File: config.mk
export PLATFORM = asap7
export DESIGN_NAME = tetron_shaper
export DESIGN_NICKNAME = d
export VERILOG_FILES = /design/src/rtl/tetron_shaper.sv
export SDC_FILE = /design/constraint.sdc
export NUM_CORES = 1
export LEC_CHECK = 0
export ABC_AREA = 0
export BUFFER_PORTS_ARGS = -buffer_cell BUFx2_ASAP7_75t_R
export CAP_MARGIN = 20
export CORE_AREA = 1.5 1.5 12.1 8.1
export CORNER = BC
export CTS_BUF_LIST = BUFx8_ASAP7_75t_R
export DETAILED_ROUTE_END_ITERATION = 8
export DIE_AREA = 0 0 13.6 9.6
export GPL_TIMING_DRIVEN = 1
export PLACE_DENSITY = 0.79
export SLEW_MARGIN = 20
export SYNTH_ARGS = -nofsm -noshare
export SYNTH_HDL_FRONTEND = slang
export SYNTH_SLANG_ARGS = --single-unit
File: constraint.sdc
# times in ps, capacitances in fF
create_clock -name clk -period 410 [get_ports clk]
set_input_delay 82 -clock clk [delete_from_list [all_inputs] [get_ports clk]]
set_output_delay 82 -clock clk [all_outputs]
set_load 1 [all_outputs]
File: src/rtl/tetron_shaper.sv
// Tetromino block-offset generator: latches a piece, proposes rotations,
// and commits or reverts them, with a one-cycle offset lookup stage.
module tetron_shaper #(
    parameter int unsigned COORD_W     = 5,
    parameter int unsigned I_FIRST_ROW = 1
) (
    input  logic               clk,
    input  logic               rst,
    input  logic               active,
    input  logic               load,
    input  logic [2:0]         shape,
    input  logic               rot_cw,
    input  logic               rot_ccw,
    input  logic               accept,
    input  logic               reject,
    output logic               busy,
    output logic               pending,
    output logic               out_valid,
    output logic [1:0]         rotation,
    output logic [2:0]         cur_shape,
    output logic [COORD_W-1:0] blk1_voffset,
    output logic [COORD_W-1:0] blk2_voffset,
    output logic [COORD_W-1:0] blk3_voffset,
    output logic [COORD_W-1:0] blk4_voffset,
    output logic [COORD_W-1:0] blk1_hoffset,
    output logic [COORD_W-1:0] blk2_hoffset,
    output logic [COORD_W-1:0] blk3_hoffset,
    output logic [COORD_W-1:0] blk4_hoffset
);

    typedef enum logic [1:0] {IDLE, LOOKUP, STABLE, PENDING} state_t;

    state_t     state;
    logic       ret_pending;
    logic [1:0] prev_rot;
    logic       load_ok_c;
    logic [1:0] lv [4];
    logic [1:0] lh [4];
    logic [1:0] smax;
    logic [1:0] tmp;

    assign load_ok_c = load && (shape != 3'd7);

    // Rotation-0 table for the latched piece, then up to three clockwise steps
    always_comb begin
        smax = (cur_shape == 3'd0) ? 2'd3 : 2'd2;
        tmp  = '0;
        for (int i = 0; i < 4; i++) begin
            lv[i] = '0;
            lh[i] = '0;
        end
        case (cur_shape)
            3'd0: begin
                for (int i = 0; i < 4; i++) begin
                    lv[i] = 2'(I_FIRST_ROW);
                    lh[i] = 2'(i);
                end
            end
            3'd1: begin lv = '{2'd0, 2'd1, 2'd0, 2'd1}; lh = '{2'd0, 2'd1, 2'd1, 2'd0}; end
            3'd2: begin lv = '{2'd0, 2'd1, 2'd1, 2'd1}; lh = '{2'd1, 2'd0, 2'd1, 2'd2}; end
            3'd3: begin lv = '{2'd0, 2'd0, 2'd1, 2'd1}; lh = '{2'd1, 2'd2, 2'd0, 2'd1}; end
            3'd4: begin lv = '{2'd0, 2'd0, 2'd1, 2'd1}; lh = '{2'd0, 2'd1, 2'd1, 2'd2}; end
            3'd5: begin lv = '{2'd0, 2'd1, 2'd1, 2'd1}; lh = '{2'd0, 2'd0, 2'd1, 2'd2}; end
            3'd6: begin lv = '{2'd0, 2'd1, 2'd1, 2'd1}; lh = '{2'd2, 2'd0, 2'd1, 2'd2}; end
            default: ;
        endcase
        // The O piece is rotation-invariant; its table is never rotated
        if (cur_shape != 3'd1) begin
            for (int s = 0; s < 3; s++) begin
                if (2'(s) < rotation) begin
                    for (int b = 0; b < 4; b++) begin
                        tmp   = lv[b];
                        lv[b] = lh[b];
                        lh[b] = smax - tmp;
                    end
                end
            end
        end
    end

    always_ff @(posedge clk) begin
        if (rst || !active) begin
            state        <= IDLE;
            ret_pending  <= 1'b0;
            prev_rot     <= '0;
            rotation     <= '0;
            cur_shape    <= '0;
            busy         <= 1'b0;
            pending      <= 1'b0;
            out_valid    <= 1'b0;
            blk1_voffset <= '0;
            blk2_voffset <= '0;
            blk3_voffset <= '0;
            blk4_voffset <= '0;
            blk1_hoffset <= '0;
            blk2_hoffset <= '0;
            blk3_hoffset <= '0;
            blk4_hoffset <= '0;
        end else begin
            case (state)
                IDLE, STABLE, PENDING: begin
                    // A load (even an illegal one) pre-empts every other command
                    if (load) begin
                        if (load_ok_c) begin
                            cur_shape   <= shape;
                            rotation    <= '0;
                            ret_pending <= 1'b0;
                            state       <= LOOKUP;
                            busy        <= 1'b1;
                            pending     <= 1'b0;
                            out_valid   <= 1'b0;
                        end
                    end else if (state == STABLE && (rot_cw ^ rot_ccw)) begin
                        prev_rot    <= rotation;
                        rotation    <= rot_cw ? rotation + 2'd1 : rotation - 2'd1;
                        ret_pending <= 1'b1;
                        state       <= LOOKUP;
                        busy        <= 1'b1;
                        out_valid   <= 1'b0;
                    end else if (state == PENDING && reject) begin
                        rotation    <= prev_rot;
                        ret_pending <= 1'b0;
                        state       <= LOOKUP;
                        busy        <= 1'b1;
                        pending     <= 1'b0;
                        out_valid   <= 1'b0;
                    end else if (state == PENDING && accept) begin
                        state   <= STABLE;
                        pending <= 1'b0;
                    end
                end
                LOOKUP: begin
                    blk1_voffset <= COORD_W'(lv[0]);
                    blk2_voffset <= COORD_W'(lv[1]);
                    blk3_voffset <= COORD_W'(lv[2]);
                    blk4_voffset <= COORD_W'(lv[3]);
                    blk1_hoffset <= COORD_W'(lh[0]);
                    blk2_hoffset <= COORD_W'(lh[1]);
                    blk3_hoffset <= COORD_W'(lh[2]);
                    blk4_hoffset <= COORD_W'(lh[3]);
                    state        <= ret_pending ? PENDING : STABLE;
                    busy         <= 1'b0;
                    pending      <= ret_pending;
                    out_valid    <= 1'b1;
                end
                default: state <= IDLE;
            endcase
        end
    end

endmodule

# After elaboration in Yosys (flattened, before gate mapping)
# Index checks and enable logic that the tools add are counted.
[totals]
elab_cells = 112
in_bits = 11
ff_bits = 29
[op_classes]
n_mux = 42
magnitude_cmp = 3
n_eq_ne = 17
reduce_logical = 18
bitwise = 2
add_sub_neg = 14
[ops]
columns = ["operator", "n"]
rows = [
  ["$mux W8", 10],
  ["$pmux W8 S7", 1],
  ["$pmux W7 S4", 1],
  ["$sub A2 B2 Y2", 12],
  ["$mux W2", 10],
  ["$mux W1", 16],
  ["$reduce_and A3 Y1", 4],
  ["$eq A3 B3 Y1 const B", 3],
  ["$ne A3 B3 Y1 const B", 3],
  ["$ne A4 B4 Y1 const B", 2],
  ["$eq A3 B2 Y1 const B", 2],
  ["$pmux W1 S2", 3],
  ["$reduce_or A3 Y1", 2],
  ["$ne A5 B5 Y1 const B", 1],
  ["$eq A2 B2 Y1 const B", 2],
  ["$logic_and A1 B1 Y1", 4],
  ["$lt A1 B2 Y1 const A", 2],
  ["$pmux W2 S2", 1],
  ["$reduce_and A2 Y1", 2],
  ["$eq A3 B1 Y1 const B", 1],
  ["$logic_not A3 Y1", 1],
  ["$ne A3 B1 Y1 const B", 1],
  ["$reduce_bool A3 Y1", 1],
  ["$add A2 B1 Y2 const B", 1],
  ["other kinds (10)", 10],
]

# Depth between registers and ports, before layout
# Gate-level depths: netlist of the first run.
[depth]
word_depth = 10
mapped_depth = 6
depth_no_buf = 5

# Least setup slack after synthesis of the first run
# No wires, ideal clock.
[synth_path]
path_type = "input to register"
from = "input load"
to = "register rotation[1]"
arrival_time_ps = 197.3
cell_stages = 6
n_path_buf = 1
t_required_ps = 403.4
path_slack_ps = 206.1
setup_ps = 6.6
cell_sequence = "BUFx6f > INVx2 > AND2x2 > OR4x2 > OA211x2 > AO211x2"
[synth_via]
elab_chain_cells = 3
[synth_rtl]
columns = ["element", "line_no", "rtl"]
rows = [
  ["from (decl)", "10", "input logic load,"],
  ["$logic_and A1 B1 Y1", "42", "assign load_ok_c = load && (shape != 3'd7);"],
  ["$ne A2 B1 Y1 (no line)", "--", ""],
  ["$reduce_and A3 Y1 (no line)", "--", ""],
  ["to (signal assigned)", "115", "rotation <= rot_cw ? rotation + 2'd1 : rotation - 2'd1;"],
  ["to (signal assigned)", "121", "rotation <= prev_rot;"],
  ["to (decl)", "19", "output logic [1:0] rotation,"],
]
# Parallel ways exist; a longest one is shown, timed or not.
# A chain may end at the register's enable or synchronous reset.

# Worst setup path after layout of the first run
[layout_path]
from = "register rotation[0]"
to = "output rotation[0]"
# No word-level cell between the ends.

==> results of run 1 <==
final timing paths:
kind                        start               to  slack, ps  cells past startpoint
setup / recovery      rotation[0]      rotation[0]        120                      2
hold / removal    blk3_voffset[0]  blk3_voffset[0]         40                      1
setup reg to reg      rotation[0]  blk2_hoffset[1]        161                      5
hold reg to reg   blk3_voffset[0]  blk3_voffset[0]         40                      1
report_power, final:
part / internal, mW / switching [mW] / total, mW
combinational: 0.0228 / 0.0244 / 0.0473
clock: 0.0567 / 0.0396 / 0.0963
sequential: 0.111 / 0.00692 / 0.118
total: 0.191 / 0.0709 / 0.262
routing by layer:
| metal | global-route usage, % | wire [um] | up-vias |
|---|---|---|---|
| M7 | 0 | 0 | - |
| M6 | 0 | 0 | 0 |
| M3 | 9.808 | 264 | 198 |
| M4 | 2.863 | 78 | 39 |
| M2 | 15.73 | 273 | 1251 |
| M1 | - | - | 894 |
| M5 | 1.539 | 26 | 0 |
through the flow:
step	util (%)	cell area, um2	power [mW]	hold slack [ps]
3_3_place_gp	45.47	31.19	0.1677	40.22
6_report	46.94	32.19	0.2618	40.32
3_5_place_dp	45.47	31.19	0.1681	40.22
4_1_cts	46.94	32.19	0.2624	40.90
2_1_floorplan	-	30.62	0.1662	39.04
5_1_grt	46.94	32.19	0.2685	42.62
placed cells by master, fill, tap and decap left out, drive strengths merged, types with 9 or more instances in the layout:
cell type	count
AND2	14
AO21	28
TIELO	24
INV	32
DFFHQN	29
NAND2	15
OA211	23
AND3	9
OA21	14
BUF	39
NOR2	10
final cells by class:
| cell class | count | area, um2 |
|---|---|---|
| tie cells | 24 | 1.050 |
| inverters | 29 | 1.327 |
| fillers | 384 | 36.39 |
| well taps | 48 | 1.400 |
| clock buffers | 5 | 0.8748 |
| multi-input cells | 159 | 16.48 |
| flip-flops and latches | 29 | 8.456 |
| repair buffers | 34 | 2.479 |
| clock inverters | 3 | 0.1312 |
worst max-delay path: cells and delay by family, from the launching register on:
family / cells / cell delay, ps
buf+inv: 2 / 80
flops: 1 / 89
logic make-up (layout without fill, tap and decap cells):
group	after synthesis	after routing	synth area share [%]
and+or+nand+nor	68	68	21.02
other	1	24	0.1477
xor gates and xnor gates	3	3	1.674
DFF	29	29	28.56
buffers and inverters	72	71	15.66
AOI/OAI and AO/OA	88	88	32.94
==> results_dict.tcl, run 1 <==
set metrics [dict create \
    status "finished, final reports clean" \
    instances_no_fill 331 \
    synth-seq-cells 29 \
    place_hpwl_um 473.7 \
    drtIter0Drc 92 \
    drt-total-wl_um 642 \
    cp-start-kind "flip-flop" \
    wl_per_cell_um 1.940 \
    cts.sinks 29 \
    vdd_drop_max_uv 3022 \
    cts_setup_buffers 0 \
    synth_top_cells_by_count "BUFx2, DFFHQNx1, AO21x1" \
    cts_buffers 5 \
    die_w_um 13.60 \
    portBuffers 34 \
    synthDistinctLibCells 33 \
    drive_above_1_share_pct 37.46 \
    hp-class "flip-flop to flip-flop" \
    yosysMostFrequentCell "BUFx2" \
    period_share_pct 70.74 \
    ant_nets 0 \
    htree_levels 2 \
    worstPathArrival_ps 208 \
    start_util_pct 43.18 \
    place.gp.congestion 0.5353 \
    synth_area_leaders "DFFHQNx1, OA211x2, BUFx2" \
    path_clk_slew_ps 10 \
    worstMarginPinSlew_ps 130.0 \
    cp_slowest_cell "DFFHQNx1" \
    first_global_vias 2036 \
    cpPeakStageDelay_ps 89 \
    avgSynthCellArea_um2 0.1135 \
    worstSetupPathType "flip-flop to output pin" \
    setup_slack_ps 120.0 \
    rsz0062_at_grt "false" \
    relSlewSlack_pct 59.37 \
    max_freq_ghz 3.448 \
    post-place-cells 323 \
    firstDrtPassIters 4 \
    overflow 0 \
    grt_max_degree 23 \
    finalClockSkew_ps 1.277 \
    tritoncts "built" \
    drv_slew 0 \
    path_max_fanout 22 \
    core_area_um2 68.58 \
    async_reset_ff_share_pct 0 \
    vias 2382 \
    clockBufferDepth 2 \
    ys_warn_count 1 \
    fin_nets 293 \
    p_per_area_nw_per_um2 8132 \
    cts_hold_buffers 0 \
    dp_slack_ps 159.1 \
    fin_setup_tns_ps 0 \
    top_register "cur_shape" \
    path_cells "INVx1 > BUFx2" \
    grt_pass1_wl_um 1022 \
    synth-seq-area-share_pct 28.56 \
    crit_required_ps 328 \
    dieArea_um2 130.6 \
    clockRootBuffer "BUFx8" \
    clk_latency_ps 35 \
    die_h_um 9.600 \
    synth_flop_cell "DFFHQNx1" \
    cap_violations 0 \
    syn2layout_area_growth_pct 8.715 \
    placementRows 24 \
    insertedDiodeCount 0 \
    ioPinCount 59 \
    drc 0 \
    synth.top_cell.area_share_pct 28.56 \
    syn_inst 261 \
    via_per_inst 7.196 \
    cts_resized 0 \
    grt_use_total_pct 6.108 \
    largest_reg_flops 3 \
    leakage_nw 20.60 \
    period_minus_slack_ps 290.0 \
    end_kind "output pin" \
    synth_top_cell_by_area "DFFHQNx1" \
    hold_violations 0 \
    synth_area_um2 29.61 \
    setup-violations-final 0 \
]
No activity file was read; power rests on OpenSTA's default activity.
==> run 2, diff against run 1 <==
- ABC_AREA: 0 -> 1
- CORE_AREA: 1.5 1.5 12.1 8.1 -> 1.5 1.5 12.7 8.5
- DIE_AREA: 0 0 13.6 9.6 -> 0 0 14.2 10
- PLACE_DENSITY: 0.79 -> 0.78
- clock period: 410 -> 270 ps (I/O delays scaled with it)
==> run 2 against run 1 <==
  * Critical endpoint is now rotation[1]
  * Synthesized cell count increased by 12%
  * Final cell count increased by 15%
  * Register-to-register slack got worse by 110 ps
  * Combinational power increased by 100%
  * Largest cell class unchanged
  * Hold slack got worse by 5.6 ps
  * Flip-flop and latch count unchanged
  * Wire length increased by 4.4%
  * Clock skew increased by 0.21 ps
==> results_dict.tcl, run 2 <==
set metrics [dict create \
    power_frac_seq_pct 41.1 \
    critPathTopFamily "buffers and inverters" \
    grt_max_degree 17 \
    worstPathArrival_ps 170 \
    wl_per_cell_um 1.768 \
    yosysMostFrequentCell "NAND2x1" \
    drv_slew 0 \
    htree_levels 2 \
    path_cells "INVx1 > BUFx2" \
    fillers 421 \
    synth_top_cell_by_area "DFFHQNx1" \
    status "finished, final reports clean" \
    worstHoldStart "shape[2]" \
    place.gp.congestion 0.5672 \
    avgSynthCellArea_um2 0.1129 \
    core_area_um2 75.45 \
    period_share_pct 83.03 \
    worstSetupPathType "flip-flop to output pin" \
    reg2reg_from "cur_shape[0]" \
    worstMarginPinSlew_ps 103.2 \
    grt_pass1_wl_um 1072 \
    ant_nets 0 \
    start_util_pct 43.71 \
    cp_slowest_cell "DFFHQNx1" \
    clk_latency_ps 36 \
    syn_inst 292 \
    cts_setup_buffers 0 \
    placementRows 25 \
    synth-seq-area-share_pct 25.64 \
    setup-violations-final 0 \
    synth.top_cell.area_share_pct 25.64 \
    ioPinCount 59 \
    dp_slack_ps 57.06 \
    path_clk_slew_ps 11 \
    via_per_inst 6.253 \
    period_minus_slack_ps 224.2 \
    swShare_pct 31.76 \
    fin_setup_tns_ps 0 \
    first_global_vias 2164 \
    overflow 0 \
    setup_slack_ps 45.82 \
    fin_nets 339 \
    synth-seq-cells 29 \
    cts_resized 0 \
    finalInstanceArea_um2 36.39 \
    cp-start-kind "flip-flop" \
    syn2layout_area_growth_pct 10.34 \
    finalClockSkew_ps 1.491 \
    hp-class "input pin to flip-flop" \
    place_hpwl_um 541.2 \
    place_area_um2 35.31 \
    drive_above_1_share_pct 28.88 \
    switching_power_mw 0.1358 \
    max_freq_ghz 4.461 \
    clkPwrFrac_pct 36.5 \
    path_max_fanout 9 \
    async_reset_ff_share_pct 0 \
    end_kind "output pin" \
    tritoncts "built" \
    drtIter0Drc 36 \
    vias 2370 \
    final_cell_mix "NAND2x1, INVx1, BUFx2" \
    cts_buffers 5 \
    grt_use_total_pct 5.980 \
    top_register "cur_shape" \
    crit_start "rotation[1]" \
    final_common_cell "NAND2x1" \
    synth_area_leaders "DFFHQNx1, NAND2x1, AOI21x1" \
    hold_violations 0 \
    synth_top_cells_by_count "NAND2x1, INVx1, AOI21x1" \
    largest_reg_flops 3 \
    rsz0062_at_grt "false" \
    whs_ps 34.75 \
    critPathBufInv 2 \
    synth_flop_cell "DFFHQNx1" \
    synthDistinctLibCells 36 \
    cts.sinks 29 \
    crit_required_ps 216 \
    drc 0 \
    clockBufferDepth 2 \
    relSlewSlack_pct 67.76 \
    cap_violations 0 \
    p_per_area_nw_per_um2 11750 \
    intPower_mw 0.2918 \
    cpPeakStageDelay_ps 65 \
    leakage_nw 22.63 \
    die_w_um 14.20 \
    cts_hold_buffers 0 \
    ys_warn_count 1 \
    drt-total-wl_um 670 \
    dieArea_um2 142.0 \
    insertedDiodeCount 0 \
    synth_area_um2 32.98 \
    clockRootBuffer "BUFx8" \
    combPwrFrac_pct 22.4 \
    vdd_drop_max_uv 4554 \
    firstDrtPassIters 2 \
    portBuffers 34 \
    die_h_um 10 \
]
[run 2: cell count changes in the layout (fill, tap and decap cells not counted), sizes merged, moves of 14 or more]
| cell | delta |
|---|---|
| INV | +17 |
| NAND2 | +33 |
| AO21 | -14 |
| AOI21 | +24 |
| NOR2 | +16 |
| OA211 | -18 |
[run 2: stage by stage]
| stage | power (mW) | utilization (%) | instances |
|---|---|---|---|
| 6_report | 0.4276 | 48.23 | 379 |
| 5_1_grt | 0.4397 | 48.23 | 379 |
| 4_1_cts | 0.4285 | 48.23 | 379 |
| 3_5_place_dp | 0.2756 | 46.80 | 371 |
| 3_3_place_gp | 0.2751 | 46.80 | 371 |
| 2_1_floorplan | 0.2706 | - | 315 |
[run 2: logic make-up (layout without fill, tap and decap cells)]
kind of cell	after synthesis	in the layout	synth area share [%]
XOR/XNOR	3	3	1.503
AO/OA/AOI/OAI	82	82	28.29
other	1	24	0.1326
buffers and inverters	82	96	16.89
AND/OR/NAND/NOR	95	95	27.54
flip-flops	29	29	25.64
[run 2: per-layer routing]
| layer | global-route usage (%) | share of wire, % | wire (um) |
|---|---|---|---|
| M2 | 15.52 | 43 | 291 |
| M3 | 8.874 | 38 | 252 |
| M4 | 3.237 | 13 | 90 |
| M5 | 1.892 | 5.4 | 36 |
| M6 | 0 | 0 | 0 |
| M7 | 0 | 0 | 0 |
[run 2: area by class of cell]
cell class                 count  area [um2]  area share, %
sequential                    29       8.456          23.24
tap                           50       1.458          4.006
clock inverter                 3      0.2041         0.5609
tie                           24       1.050          2.885
multi-input combinational    180       18.91          51.96
timing repair buffer          42       3.178          8.734
inverter                      46       2.260          6.210
clock buffer                   5      0.8748          2.404
[run 2: power groups by stage]
stage | clock network (mW) | registers, mW | logic (mW)
after global placement | 0 | 0.180 | 0.0949
after global routing | 0.163 | 0.176 | 0.101
after floorplan | 0 | 0.176 | 0.0943
after detailed placement | 0 | 0.180 | 0.0952
final | 0.156 | 0.176 | 0.0958
after CTS | 0.157 | 0.176 | 0.0956
[run 2: final timing paths]
check	to	slack, ps	depth (start not counted)
worst max-delay path	rotation[1]	46	2
worst min-delay path	cur_shape[2]	35	2
worst max register to register	blk3_voffset[1]	56	7
worst min register to register	blk1_voffset[0]	45	1
==> run 3, diff against run 2 <==
- clock period: 270 -> 213 ps (I/O delays scaled with it)
==> run 3 against run 2 <==
  * Register-to-register slack lost 36 ps
  * Die area is the same
  * Flip-flop and latch count is the same
  * Count of clock-buffer cells in the layout grew 1
  * Final cell count grew 0.79%
  * Total power grew 30%
  * Cell area grew 1.1%
  * Non-clock buffer count grew 3
  * Wire length grew 1.6%
  * Core utilization grew 0.54 points
  * Critical path type unchanged
  * Largest cell class unchanged
  * Highest routed layer unchanged
==> results_dict.tcl, run 3 (synthesized netlist as in run 2, its figures left out) <==
set metrics [dict create \
    status "finished, final reports clean" \
    regToRegSetupSlack_ps 20 \
    crit_required_ps 170 \
    reg2reg_from "cur_shape[2]" \
    path_clk_slew_ps 11 \
    final_common_cell "NAND2x1" \
    clockRootBuffer "BUFx8" \
    finalClockSkew_ps 1.652 \
    min_to "cur_shape[2]" \
    htree_levels 2 \
    cts_buffers 5 \
    intPower_mw 0.3894 \
    worstSetupPathType "flip-flop to output pin" \
    syn2layout_area_growth_pct 11.58 \
    swShare_pct 30.07 \
    leakage_nw 23.20 \
    place.gp.congestion 0.5724 \
    clkPwrFrac_pct 38.0 \
    grt_max_degree 20 \
    relSlewSlack_pct 79.26 \
    overflow 0 \
    cts_hold_buffers 0 \
    firstDrtPassIters 4 \
    ant_nets 0 \
    cap_violations 0 \
    die_h_um 10 \
    core_area_um2 75.45 \
    fin_setup_tns_ps 0 \
    portBuffers 34 \
    worstHoldStart "shape[2]" \
    worstMarginPinSlew_ps 66.38 \
    grt_use_total_pct 6.020 \
    ioPinCount 59 \
    power_frac_seq_pct 39.1 \
    switching_power_mw 0.1675 \
    grt_pass1_wl_um 1075 \
    vias 2375 \
    reg2reg_to "blk3_voffset[1]" \
    drv_slew 0 \
    dieArea_um2 142.0 \
    period_share_pct 96.25 \
    setup-violations-final 0 \
    period_minus_slack_ps 205.0 \
    place_hpwl_um 564.1 \
    first_global_vias 2246 \
    instances_no_fill 382 \
    cp-start-kind "flip-flop" \
    start_util_pct 43.71 \
    total_power_mw 0.5569 \
    clk_latency_ps 36 \
    hold_violations 0 \
    drive_above_1_share_pct 29.22 \
    via_per_inst 6.217 \
    final_cell_mix "NAND2x1, INVx1, BUFx2" \
    drtIter0Drc 51 \
    end_kind "output pin" \
    clockBufferDepth 2 \
    tritoncts "built" \
    cts_setup_buffers 0 \
    rsz0062_at_grt "false" \
    wl_per_cell_um 1.783 \
    top_register "cur_shape" \
    hp-class "input pin to flip-flop" \
    drt-total-wl_um 681 \
    max_freq_ghz 4.878 \
    drc 0 \
    p_per_area_nw_per_um2 15130 \
    placementRows 25 \
    combPwrFrac_pct 23.0 \
    fillers 414 \
    worstPathArrival_ps 162 \
    post-place-cells 374 \
    die_w_um 14.20 \
    cts.sinks 29 \
    insertedDiodeCount 0 \
    cts_resized 0 \
    vdd_drop_max_uv 4826 \
    largest_reg_flops 3 \
    fin_nets 342 \
    path_max_fanout 7 \
    ff2ff_path_depth 7 \
    whs_path_depth 2 \
]
## run 3: cell count changes in the layout (fill, tap and decap cells not counted), sizes merged
cell and change:
BUF +4, INV -1
## run 3: worst max-delay path, stage by stage (launching register included)
cell and delay (ps):
DFFHQNx1 50, INVx1 35, BUFx3 25, BUFx2 16
## run 3: stage by stage
stage / instance area, um2 / hold WS (ps) / util (%) / worst slack, ps
floorplan: 33.99 / 40.79 / - / 31.49
global placement: 35.63 / 42.80 / 47.23 / 23.98
detailed placement: 35.63 / 41.99 / 47.23 / 22.24
CTS: 36.80 / 22.89 / 48.77 / 8.583
global route: 36.80 / 22.77 / 48.77 / 3.086
finish: 36.80 / 23.23 / 48.77 / 7.987
## run 3: final cells by class
type                       count  area, um2  area share [%]
clock buffer                   6      1.050           2.853
clock inverter                 2     0.1166          0.3170
inverter                      46      2.260           6.141
multi-input combinational    180      18.91           51.39
sequential                    29      8.456           22.98
tap                           50      1.458           3.962
tie                           24      1.050           2.853
timing repair buffer          45      3.499           9.509
## run 3: power by group through the flow
stage / combinational [mW] / clock (mW) / sequential [mW]
global route: 0.134 / 0.219 / 0.218
detailed placement: 0.127 / 0 / 0.224
global placement: 0.126 / 0 / 0.224
finish: 0.128 / 0.211 / 0.218
CTS: 0.128 / 0.212 / 0.218
floorplan: 0.120 / 0 / 0.223
## run 3: how the worst max path moves through the flow
stage	endpoint	slack [ps]	depth (start not counted)	start
6_report	rotation[1]	8	3	rotation[1]
3_5_place_dp	blk3_voffset[1]	22	7	cur_shape[2]
4_1_cts	rotation[1]	9	3	rotation[1]
3_3_place_gp	blk3_voffset[1]	24	7	cur_shape[2]
2_1_floorplan	blk4_voffset[1]	31	6	cur_shape[1]
5_1_grt	rotation[1]	3	3	rotation[1]
## run 3: per-layer routing
layer	vias to the layer above	wire [um]	share of wire (%)	global-route usage [%]
M6	0	0	0	0
M4	44	80	12	2.499
M1	959	-	-	-
M5	0	30	4.4	1.921
M2	1212	295	43	15.39
M7	-	0	0	0
M3	160	274	40	9.706
